File: src/rtl/inst_fetch_queue.sv
// inst_fetch_queue: fetch stage issuing one outstanding req/ack memory fetch into an FWFT prefetch FIFO feeding decode.
module inst_fetch_queue #(
    parameter int              PC_W     = 12,
    parameter int              INST_W   = 16,
    parameter int              DEPTH    = 4,
    parameter logic [PC_W-1:0] RESET_PC = '0
) (
    input  logic                     i_clk,
    input  logic                     i_reset,
    output logic                     o_mem_req,
    output logic [PC_W-1:0]          o_mem_addr,
    input  logic                     i_mem_ack,
    input  logic [INST_W-1:0]        i_mem_rdata,
    output logic                     o_inst_valid,
    output logic [INST_W-1:0]        o_instruction,
    output logic [PC_W-1:0]          o_inst_pc,
    input  logic                     i_inst_ready,
    input  logic                     i_redirect,
    input  logic [PC_W-1:0]          i_redirect_pc,
    output logic [PC_W-1:0]          o_pc,
    output logic [$clog2(DEPTH):0]   o_count
);
    localparam int AW = $clog2(DEPTH);
    localparam int CW = AW + 1;
    localparam logic [CW-1:0] FULL = CW'(DEPTH);
    localparam logic [1:0] IDLE = 2'd0;
    localparam logic [1:0] REQ  = 2'd1;
    localparam logic [1:0] DROP = 2'd2;

    logic [1:0]        state, state_nxt;
    logic [PC_W-1:0]   addr_nxt;
    logic [AW-1:0]     wr_ptr, rd_ptr;
    logic [CW-1:0]     cnt_nxt;
    logic              push, pop, space;
    logic [INST_W-1:0] inst_mem [DEPTH];
    logic [PC_W-1:0]   pc_mem [DEPTH];

    assign pop           = o_inst_valid & i_inst_ready;
    assign push          = (state == REQ) & i_mem_ack & ~i_redirect;
    assign cnt_nxt       = o_count + CW'(push) - CW'(pop);
    // A request is only launched if its data is guaranteed a free slot on return.
    assign space         = cnt_nxt < FULL;
    assign o_mem_req     = state != IDLE;
    assign o_inst_valid  = o_count != '0;
    assign o_instruction = inst_mem[rd_ptr];
    assign o_inst_pc     = pc_mem[rd_ptr];

    always_comb begin
        state_nxt = state;
        addr_nxt  = o_mem_addr;
        if (state == IDLE) begin
            if (!i_redirect && space) begin
                state_nxt = REQ;
                addr_nxt  = o_pc;
            end
        end else if (state == REQ) begin
            if (i_redirect) begin
                state_nxt = i_mem_ack ? IDLE : DROP;
            end else if (i_mem_ack) begin
                state_nxt = space ? REQ : IDLE;
                addr_nxt  = space ? o_pc + PC_W'(1) : o_mem_addr;
            end
        end else begin
            // A request cannot be withdrawn: wait out the stale ack before refetching.
            state_nxt = i_mem_ack ? IDLE : state;
        end
    end

    always_ff @(posedge i_clk or negedge i_reset) begin
        if (!i_reset) begin
            state      <= IDLE;
            o_mem_addr <= RESET_PC;
            o_pc       <= RESET_PC;
            o_count    <= '0;
            wr_ptr     <= '0;
            rd_ptr     <= '0;
        end else begin
            state      <= state_nxt;
            o_mem_addr <= addr_nxt;
            o_pc       <= i_redirect ? i_redirect_pc : push ? o_pc + PC_W'(1) : o_pc;
            o_count    <= i_redirect ? '0 : cnt_nxt;
            wr_ptr     <= i_redirect ? '0 : push ? wr_ptr + AW'(1) : wr_ptr;
            rd_ptr     <= i_redirect ? '0 : pop ? rd_ptr + AW'(1) : rd_ptr;
        end
    end

    always_ff @(posedge i_clk or negedge i_reset) begin
        if (!i_reset) begin
            for (int i = 0; i < DEPTH; i++) begin
                inst_mem[i] <= '0;
                pc_mem[i]   <= '0;
            end
        end else if (push) begin
            inst_mem[wr_ptr] <= i_mem_rdata;
            pc_mem[wr_ptr]   <= o_mem_addr;
        end
    end
endmodule

File: config.mk
export PLATFORM = ihp-sg13g2
export DESIGN_NAME = inst_fetch_queue
export DESIGN_NICKNAME = d
export VERILOG_FILES = /design/src/rtl/inst_fetch_queue.sv
export SDC_FILE = /design/constraint.sdc
export NUM_CORES = 1
export LEC_CHECK = 0
export ABC_AREA = 1
export BUFFER_PORTS_ARGS = -buffer_cell sg13g2_buf_4
export CAP_MARGIN = 20
export CORE_MARGIN = 18
export CORE_UTILIZATION = 25
export DETAILED_ROUTE_END_ITERATION = 10
export PLACE_DENSITY = 0.46
export RECOVER_POWER = 100
export SLEW_MARGIN = 25
export SYNTH_ARGS = -nofsm -noshare
export SYNTH_HDL_FRONTEND = slang
export SYNTH_SLANG_ARGS = --single-unit
File: constraint.sdc
create_clock -name i_clk -period 1.8 [get_ports i_clk]
set_input_delay 0.27 -clock i_clk [delete_from_list [all_inputs] [get_ports i_clk]]
set_output_delay 0.27 -clock i_clk [all_outputs]
set_load 0.02 [all_outputs]
* After elaboration in Yosys (flattened, before gate mapping)
Cells that the tools add are included.
Word-level totals: register bits after elaboration 145, output and inout bits 57, bits of input ports 33, bits in latches 0, bits in writable memories 0, memory bits (read-only) 0, memories kept 0
Operators by class: order comparisons 4, mux-type cells 33, add/subtract/negate cells 5, eq/ne operators 3, bitwise gates (word level) 6, divide/modulo/power cells 0, shifts and indexed selects 0, reductions and logical operators 15, multipliers 0
Operators by type and width (number):
- $mux 12 | 11
- $bwmux 64 | 1
- $bwmux 48 | 1
- $mux 16 | 3
- $bmux 16 s2 | 1
- $demux 16 s2 | 1
- $bmux 12 s2 | 1
- $demux 12 s2 | 1
- $mux 2 | 11
- $add 12x1->12 const B | 1
- $reduce_bool 2->1 | 6
- $reduce_bool 3->1 | 3
- $ge 3x3->1 const B | 2
- $not 2->3 | 2
- $reduce_and 5->1 | 1
- $add 2x1->2 const B | 2
- $ne 2x1->1 const B | 2
- $add 3x1->3 | 1
- $and 1x1->1 | 3
- $lt 3x1->1 const B | 1
- $lt 3x3->1 const B | 1
- $mux 3 | 1
- $reduce_and 3->1 | 1
- $sub 3x1->3 | 1
- 6 further kinds | 7

* Longest topological paths before layout
Gate-level depths: netlist of the first run.
depth after elaboration 11, mapped depth 14, mapped depth without buffers 14

* Worst setup path after synthesis of the first run
Ideal clock, no wire load.
path type reg-to-reg, from register o_count[1], to register o_mem_addr[2], stages on the path, launching flop included 14, buffers on the path 1, library setup time 0.119 ns, arrival 1.327 ns, setup slack 0.355 ns, data required time 1.681 ns, cells stage by stage dfrbpq_1 -> nor2_1 -> nand2_1 -> nand2_1 -> nand2_1 -> a21oi_2 -> nand2_2 -> nand2_2 -> nand2_2 -> nand2_2 -> nand4_1 -> buf_4 -> nand2_2 -> nand2_2
On the way: word-level cells in the longest chain between the ends 7, elaborated cells between the ends (all ways) 9
RTL lines:
- start: declaration | line 21 | output logic [$clog2(DEPTH):0] o_count
- start signal: assignment | line 81 | o_count <= i_redirect ? '0 : cnt_nxt;
- $reduce_bool 3->1 * | line 44 | assign o_inst_valid = o_count != '0;
- via o_inst_valid | line 14 | output logic o_inst_valid,
- $and 1x1->1 * | line 38 | assign pop = o_inst_valid & i_inst_ready;
- $sub 3x1->3 * | line 40 | assign cnt_nxt = o_count + CW'(push) - CW'(pop);
- $lt 3x3->1 * | line 42 | assign space = cnt_nxt < FULL;
- $logic_and 1x1->1 | line 52 | if (!i_redirect && space) begin
- $ne 2x1->1 (no line)
- $reduce_and 5->1 (no line) *
- end signal: assignment | line 79 | o_mem_addr <= addr_nxt;
- end: declaration | line 11 | output logic [PC_W-1:0] o_mem_addr,
The timed path passes the listed nets; every way through them passes the cells marked *. A chain may end at the register's enable or synchronous reset.

* Worst setup path after layout of the first run
from register rd_ptr[1], to output o_inst_pc[3]
On the way: word-level cells in the longest chain between the ends 4
RTL lines:
- start: declaration | line 32 | logic [AW-1:0] wr_ptr, rd_ptr;
- start signal: assignment | line 83 | rd_ptr <= i_redirect ? '0 : pop ? rd_ptr + AW'(1) : rd_ptr;
- $not 2->3 (implied by the code) | line 46 | assign o_inst_pc = pc_mem[rd_ptr];
- $bmux 12 s2 | line 46
- $mux 12 (implied by the code) (2 in a row) | line 46
- end: declaration | line 16 | output logic [PC_W-1:0] o_inst_pc,
Every way passes these cells. The select of a mux whose other input is x is not followed.

==> flow_summary.yaml, run 1 <==
timing:
  rsz0062_at_grt: "false"
  max_slew.worst_pin.slew_ns: 0.406
  tns_ns: 0
  setup_viol: 0
  slew_violations: 0
  max_freq_mhz: 607
  skew_ns: 0.00913
  fanout_violations: 1
  hold_violations: 0
  relSlewSlack_pct: 83.8
  period_needed_ns: 1.65
  min_period_over_period_pct: 91.5
drt:
  routed-via-count: 5757
  antenna_left: 0
  viasPerCell: 5.78
  drt_iter0_markers: 183
  routed-wl-metal4_um: 126
  routed_wirelength_um: 27100
  dr_wl_metal3_um: 13400
  dr.max_layer_used: "Metal4"
  wl_per_cell_um: 27.2
  route.detailed.drc: 0
  firstDrtPassIters: 4
  metal2Wirelength_um: 13600
yosys:
  syn_area_mm2: 0.0125
  synth-simple-area-share_pct: 19.4
  ys_seq_area_share_pct: 56.9
  syn_nets: 817
  synth_compound_area_share_pct: 16.3
  yosys_warnings: 1
  syn_area_per_cell_um2: 15.9
  syn_inst: 784
  ys_top_cells_by_area: "dfrbpq_1 57%, nand2_1 14%, o21ai_1 9.2%, a21oi_1 4.4%, buf_1 3.0%"
  synth_mux_area_share_pct: 0.436
  synth_top_area_share_pct: 56.9
  synth_xor_area_share_pct: 1.16
  synth_largest_area_cell: "dfrbpq_1"
  ys_ff_latch: 145
  yosysUniqueCellTypes: 27
  synth_comb_area_leader: "simple AND/OR/NAND/NOR gates"
cts:
  cts_setup_buffers: 0
  cts_buffers: 49
  tritoncts: "built"
  path_clk_slew_ns: 0.03
  htree_levels: 5
  cts_buffer_depth: 3
  root_buffer: "buf_8"
  insertion_delay_ns: 0.37
  cts.sinks: 145
setup_path:
  critPathTopFamily: "buffers and inverters"
  cp.arrival_ns: 1.38
  required_ns: 1.53
  path_cells: "inv_1, buf_1, a21oi_1, a22oi_1, buf_1"
  crit_path_frequent_cell: "buf_1"
  critPathSlowestCell: "buf_1"
  r2r_slack_ns: 0.23
  setup.worst_path.start_class: "flop"
  critPathCaptureType: "primary output"
  cpPeakStageDelay_ns: 0.23
  crit-reg2reg-launch: "o_pc[1]"
  worstPathMaxFanout: 8
  path_class: "reg2out"
  crit_start: "rd_ptr[1]"
  cp_num_buf_inv: 3
global_routing:
  grt_pass1_wl_um: 41900
  grt_pass1_vias: 6293
  overflow: 0
  antenna_found_initial: 0
  grtUsageTotal_pct: 5.34
  grt_max_degree: 17
cells_and_area:
  diodes: 0
  drive_above_1_share_pct: 13.3
  area_delta_synth_final_pct: 23.4
  final_nets: 1016
  layout_common_cells: "244 x nand2_1, 149 x buf_1, 143 x dfrbpq_1"
  n_fill_cell: 3303
  mostFrequentLayoutCell: "nand2_1"
status:
  violations: "fanout limit"
  status: "finished, violations left"
floorplanning:
  core_mm2: 0.0489
  num_tap_cells: 0
  die_area_mm2: 0.0673
  die_h_um: 259
  num_io_pins: 90
  rows: 58
  initial_core_util_pct: 25.5
  die_w_um: 259
flow_run:
  max_cap_violations: 0
placement:
  gp_congestion: 0.514
  port_buffers: 89
  hpwl_um: 20600
pwr:
  p_total_w: 0.0123
  peakVddDrop_uv: 29700
  p_leak_nw: 2170
  power.density_mw_per_mm2: 796
worst_hold_path:
  hold_start: "i_mem_ack"
  hold_path_class: "in2reg"
[per-layer routing]
metal,vias to the layer above,GRT usage [%]
Metal5,-,0
Metal4,0,0.00636
Metal3,24,9.73
Metal2,2606,11.8
Metal1,3127,-
[worst paths after layout]
check,end,cells past startpoint
max reg2reg,o_mem_addr[10],9
min reg2reg,inst_mem[22],2
min in group asynchronous,pc_mem[6],1
max in group asynchronous,inst_mem[61],4
min,state[1],2
max,o_inst_pc[3],5
[cells in the mapped netlist (all sizes together)]
cell type and count:
buf 54, xnor2 6, and2 1, nand2 266, nor2b 4, nand2b 2
a22oi 30, nor2 7, inv 47, nand3 18, and3 1, nand4 4
mux2 3, xor2 4, nor3 4, o21ai 126, dfrbpq 145, a21oi 62
[layout make-up]
| class | count | area (um^2) | share of cell area [%] |
|---|---|---|---|
| clock buffers | 49 | 1500 | 9.76 |
| clock inverters | 15 | 81.6 | 0.530 |
| inverters | 47 | 270 | 1.75 |
| multi-input cells | 538 | 4640 | 30.1 |
| flip-flops and latches | 145 | 7110 | 46.1 |
| repair buffers | 202 | 1810 | 11.8 |
[state kept, by name, summed over array words and instances (netlist names)]
name        cells
o_pc           12
o_mem_addr     12
wr_ptr          2
state           2
pc_mem         48
o_count         3
inst_mem       64
rd_ptr          2
[per-stage QoR]
stage / area (um^2) / hold slack (ns) / utilization (%) / std cells / worst slack, ns
global placement: 14200 / 0.278 / 29.1 / 932 / 0.270
global route: 15400 / 0.000183 / 31.5 / 996 / 0.00847
finish: 15400 / 0.0393 / 31.5 / 996 / 0.154
floorplan: 12500 / 0.268 / - / 784 / 0.355
CTS: 15800 / 0.0220 / 32.3 / 996 / 0.0129
detailed placement: 14200 / 0.281 / 29.1 / 932 / 0.235
[where the power goes]
part / switching, W / internal [W] / total (W)
Clock: 0.00115 / 0.00266 / 0.00381
Combinational: 0.00166 / 0.000970 / 0.00263
Sequential: 0.000346 / 0.00547 / 0.00582
Total: 0.00316 / 0.00910 / 0.0123
[cells by family (layout without fill, tap and decap cells)]
| group | count (synthesis) | after routing |
|---|---|---|
| muxes | 3 | 3 |
| AOI/OAI and AO/OA | 218 | 218 |
| DFF | 145 | 145 |
| buffers and inverters | 101 | 313 |
| xor gates and xnor gates | 10 | 10 |
| and+or+nand+nor | 307 | 307 |
[repair_timing]
action	CTS	global route
hold buffers	0	0
resized for setup	4	6
hold endpoints to repair	0	0
setup endpoints to repair	5	18
Note: power is estimated with default switching activity, not from simulation.
==> run 2, diff against run 1 <==
ABC_AREA = not set   (was 1)
CORE_ASPECT_RATIO = 1.5   (was not set)
==> flow_summary.yaml, run 2 <==
cells_and_area:
  reg.largest.list: "inst_mem: 64 flops, pc_mem: 48 flops"
  drive_above_1_share_pct: 14.2
  largest_reg_flops: 64
  mostFrequentLayoutCell: "dfrbpq_1"
  fin_util_pct: 31.0
  top_register: "inst_mem"
  layout_common_cells: "144 x dfrbpq_1, 125 x mux2_1, 113 x buf_1"
  area_delta_synth_final_pct: 23.1
  diodes: 0
  final_nets: 674
  n_fill_cell: 3083
pwr:
  power.density_mw_per_mm2: 779
  power_switching_share_pct: 20.8
  p_int_w: 0.00919
  combPwrFrac_pct: 17.8
  switchingPower_w: 0.00241
  clock_power_share_pct: 32.8
  p_seq_share_pct: 49.4
  peakVddDrop_uv: 13300
  p_leak_nw: 2180
timing:
  max_freq_mhz: 598
  rsz0062_at_grt: "false"
  setup_viol: 0
  tns_ns: 0
  max_slew.worst_pin.slew_ns: 0.545
  whs_ns: 0.0459
  skew_ns: 0.0213
  fanout_violations: 1
  relSlewSlack_pct: 78.2
  slew_violations: 0
  min_period_over_period_pct: 92.9
  period_needed_ns: 1.67
  hold_violations: 0
yosys:
  syn_area_mm2: 0.0121
  synth.most_common_cell: "dfrbpq_1"
  ys.flop_type: "dfrbpq_1"
  yosysUniqueCellTypes: 29
  synth-simple-area-share_pct: 4.92
  syn_inst: 454
  ys_ff_latch: 145
  ys_seq_area_share_pct: 58.8
  synth_mux_area_share_pct: 27.6
  ys_top_cells_by_count: "145 x dfrbpq_1, 125 x mux2_1, 28 x mux4_1"
  syn_area_per_cell_um2: 26.6
  synth_top_area_share_pct: 58.8
  synth_xor_area_share_pct: 3.72
  synth_comb_area_leader: "multiplexers"
  yosys_warnings: 1
  synth_compound_area_share_pct: 1.52
  syn_nets: 487
  synth_largest_area_cell: "dfrbpq_1"
  ys_top_cells_by_area: "dfrbpq_1 59%, mux2_1 19%, mux4_1 8.8%, xnor2_1 2.2%, buf_4 1.6%"
cts:
  tritoncts: "built"
  cts.sinks: 145
  cts_buffer_depth: 3
  cts_buffers: 49
  root_buffer: "buf_8"
  insertion_delay_ns: 0.38
  htree_levels: 5
  path_clk_slew_ns: 0.02
  cts_setup_buffers: 0
flow_run:
  max_cap_violations: 0
setup_path:
  r2r-end: "inst_mem[31]"
  critPathTopFamily: "buffers and inverters"
  crit-reg2reg-launch: "state[0]"
  critPathSlowestCell: "dfrbpq_1"
  path_cells: "buf_4, buf_1, mux4_1, buf_4"
  cp_num_buf_inv: 3
  crit_path_frequent_cell: "buf_4"
  critPathCaptureType: "primary output"
  cpPeakStageDelay_ns: 0.32
  worstPathMaxFanout: 8
  required_ns: 1.53
  r2r_slack_ns: 0.26
  cp.arrival_ns: 1.40
  reg2regPathDepth: 6
  path_class: "reg2out"
  setup.worst_path.start_class: "flop"
status:
  status: "finished, violations left"
  violations: "fanout limit"
global_routing:
  grtUsageTotal_pct: 4.93
  grt_max_degree: 17
  antenna_found_initial: 0
  overflow: 0
  grt_pass1_wl_um: 35700
  grt_pass1_vias: 4712
floorplanning:
  core_mm2: 0.0481
  num_io_pins: 90
  die_h_um: 305
  die_area_mm2: 0.0658
  num_tap_cells: 0
  initial_core_util_pct: 25.2
  rows: 71
  die_w_um: 216
drt:
  firstDrtPassIters: 4
  routed-via-count: 4123
  antenna_left: 0
  viasPerCell: 6.30
  route.detailed.drc: 0
  wl_per_cell_um: 35.8
  routed_wirelength_um: 23400
  drt_iter0_markers: 104
placement:
  port_buffers: 89
  hpwl_um: 17500
  gp_congestion: 0.506
worst_hold_path:
  hold_path_class: "in2reg"
  hold_start: "i_mem_ack"
  hold-path-cell-count: 2
  worstHoldEndpoint: "state[1]"
==> run 2: final cells by class <==
cell class	count	area [um^2]	share of cell area, %
multi-input combinational	271	4540	30.5
inverter	7	38.1	0.256
timing repair buffer	167	1610	10.8
clock inverter	15	81.6	0.549
clock buffer	49	1500	10.1
sequential	145	7110	47.8
==> run 2: timing repair <==
| action | CTS | global route |
|---|---|---|
| setup endpoints to repair | 1 | 0 |
| hold buffers | 0 | 11 |
| resized for setup | 1 | 0 |
| endpoints found under the hold margin | 0 | 11 |
==> run 2: worst max-delay path by stage <==
stage                     from  slack (ns)  cells after the start                to
floorplan           i_redirect        0.55                      7        pc_mem[24]
global placement     i_mem_ack        0.30                      7        pc_mem[17]
detailed placement   i_mem_ack        0.30                      7      inst_mem[19]
CTS                  rd_ptr[1]        0.06                      4  o_instruction[0]
global route         rd_ptr[1]        0.02                      4  o_instruction[4]
finish               rd_ptr[1]        0.13                      4  o_instruction[0]
==> run 2: logic make-up after synthesis <==
| family | count (synthesis) |
|---|---|
| xor+xnor | 31 |
| simple gates | 68 |
| mux | 153 |
| compound gates | 19 |
| flops | 145 |
| buf+inv | 38 |
==> run 2: through the flow <==
step                      std cells  cell area [um^2]  total power [W]  worst slack, ns
after floorplan                 454             12100          0.00707            0.552
after global routing            654             14900           0.0121           0.0154
after detailed placement        579             13600          0.00816            0.296
after global placement          579             13600          0.00812            0.305
after CTS                       643             15200           0.0120           0.0606
final                           654             14900           0.0116            0.127
==> run 2: layer usage <==
| metal | GRT usage [%] | wire [um] | up-vias | part of all wire (%) |
|---|---|---|---|---|
| Metal1 | - | - | 2171 | - |
| Metal2 | 12.0 | 12900 | 1933 | 55 |
| Metal3 | 8.01 | 10400 | 19 | 44 |
| Metal4 | 0 | 148 | 0 | 0.63 |
| Metal5 | 0 | 0 | - | 0 |
==> run 2: power groups by stage <==
| stage | Clock (W) | Combinational (W) | Sequential (W) |
|---|---|---|---|
| after floorplan | 0 | 0.00139 | 0.00568 |
| after detailed placement | 0 | 0.00238 | 0.00578 |
| after CTS | 0.00387 | 0.00239 | 0.00575 |
| after global placement | 0 | 0.00236 | 0.00576 |
| after global routing | 0.00404 | 0.00224 | 0.00581 |
| final | 0.00380 | 0.00206 | 0.00573 |
==> run 3, diff against run 2 <==
==> constraint.sdc (replaced) <==
create_clock -name i_clk -period 1.8 [get_ports i_clk]
set_input_delay 0.09 -clock i_clk [delete_from_list [all_inputs] [get_ports i_clk]]
set_output_delay 0.09 -clock i_clk [all_outputs]
set_load 0.02 [all_outputs]
==> flow_summary.yaml, run 3 (synthesized netlist as in run 2, its figures left out) <==
drt:
  wl_per_cell_um: 35.3
  routed-via-count: 4181
  firstDrtPassIters: 4
  metal2Wirelength_um: 13200
  route.detailed.drc: 0
  dr.max_layer_used: "Metal4"
  routed-wl-metal4_um: 48
  antenna_left: 0
  drt_iter0_markers: 123
  viasPerCell: 6.21
  routed_wirelength_um: 23700
  dr_wl_metal3_um: 10400
status:
  violations: "fanout limit"
  status: "finished, violations left"
floorplanning:
  num_io_pins: 90
  rows: 71
  die_area_mm2: 0.0658
  core_mm2: 0.0481
  num_tap_cells: 0
  die_w_um: 216
  initial_core_util_pct: 25.2
  die_h_um: 305
placement:
  gp_congestion: 0.504
  port_buffers: 89
  hpwl_um: 17800
global_routing:
  grt_pass1_vias: 4922
  grtUsageTotal_pct: 4.97
  overflow: 0
  antenna_found_initial: 0
  grt_pass1_wl_um: 36600
  grt_max_degree: 17
cts:
  path_clk_slew_ns: 0.03
  ctsResizeCount: 0
  root_buffer: "buf_8"
  cts.sinks: 145
  htree_levels: 5
  tritoncts: "built"
  cts_buffer_depth: 3
  insertion_delay_ns: 0.37
  cts_buffers: 49
cells_and_area:
  final_nets: 693
  diodes: 0
  fin_util_pct: 31.7
  reg.largest.list: "inst_mem: 64 flops, pc_mem: 48 flops"
  area_delta_synth_final_pct: 26.0
  top_register: "inst_mem"
  largest_reg_flops: 64
  mostFrequentLayoutCell: "dfrbpq_1"
  drive_above_1_share_pct: 13.4
  layout_common_cells: "145 x dfrbpq_1, 125 x mux2_1, 112 x buf_1"
timing:
  rsz0062_at_grt: "false"
  skew_ns: 0.00487
  tns_ns: 0
  slew_violations: 0
  max_slew.worst_pin.slew_ns: 0.514
  max_freq_mhz: 613
  relSlewSlack_pct: 79.5
  period_needed_ns: 1.63
  fanout_violations: 1
  min_period_over_period_pct: 90.6
  setup_viol: 0
  hold_violations: 0
setup_path:
  setup.worst_path.start_class: "flop"
  critPathCaptureType: "primary output"
  required_ns: 1.71
  worstPathMaxFanout: 8
  cp.arrival_ns: 1.54
  path_class: "reg2out"
pwr:
  p_leak_nw: 2170
  peakVddDrop_uv: 5950
  power.density_mw_per_mm2: 765
worst_hold_path:
  hold_path_class: "in2reg"
flow_run:
  max_cap_violations: 0
==> run 3: metal layers <==
layer / track usage (%) / vias to the layer above
Metal1: - / 2211
Metal2: 12.4 / 1958
Metal3: 7.89 / 12
Metal4: 0 / 0
Metal5: 0 / -
==> run 3: final timing paths <==
check	cells after the start	to	from	slack (ns)
min	3	o_count[2]	i_redirect	0.03
max	3	o_inst_pc[11]	rd_ptr[0]	0.17
min reg2reg	1	inst_mem[25]	inst_mem[25]	0.31
min in group asynchronous	2	inst_mem[61]	i_reset	0.47
max in group asynchronous	5	o_pc[5]	i_reset	0.70
max reg2reg	6	o_pc[11]	o_pc[4]	0.21
==> run 3: cell type report <==
cell class | instances | area (um^2)
clock inverter | 15 | 81.6
clock buffer | 49 | 1500
multi-input combinational | 271 | 4540
timing repair buffer | 186 | 1960
fill | 3044 | 32800
sequential | 145 | 7100
inverter | 7 | 38.1
==> run 3: repair_timing <==
action,4_1_cts,5_1_grt
hold endpoints to repair,79,0
endpoints found under the setup margin,0,1
hold buffers,34,0
setup buffers,0,1
==> run 3: critical path: stages (launching register included) <==
cell and delay [ns]:
dfrbpq_1 0.38, buf_2 0.32, mux4_1 0.35, buf_4 0.12
==> run 3: stage by stage <==
step | total power, W | hold WS (ns) | area, um^2 | setup WS (ns) | cells
floorplan | 0.00707 | 0.146 | 12100 | 0.564 | 454
global placement | 0.00814 | 0.237 | 13500 | 0.449 | 574
detailed placement | 0.00818 | 0.242 | 13500 | 0.402 | 574
CTS | 0.0121 | 0.00750 | 15700 | 0.0991 | 672
global route | 0.0121 | 0.0183 | 15200 | 0.0547 | 673
finish | 0.0116 | 0.0261 | 15200 | 0.170 | 673
==> run 3: where the power goes <==
group / total [W] / switching (W) / internal, W
Sequential: 0.00573 / 0.000364 / 0.00537
Clock: 0.00383 / 0.00117 / 0.00266
Combinational: 0.00209 / 0.000914 / 0.00117
Total: 0.0116 / 0.00245 / 0.00920
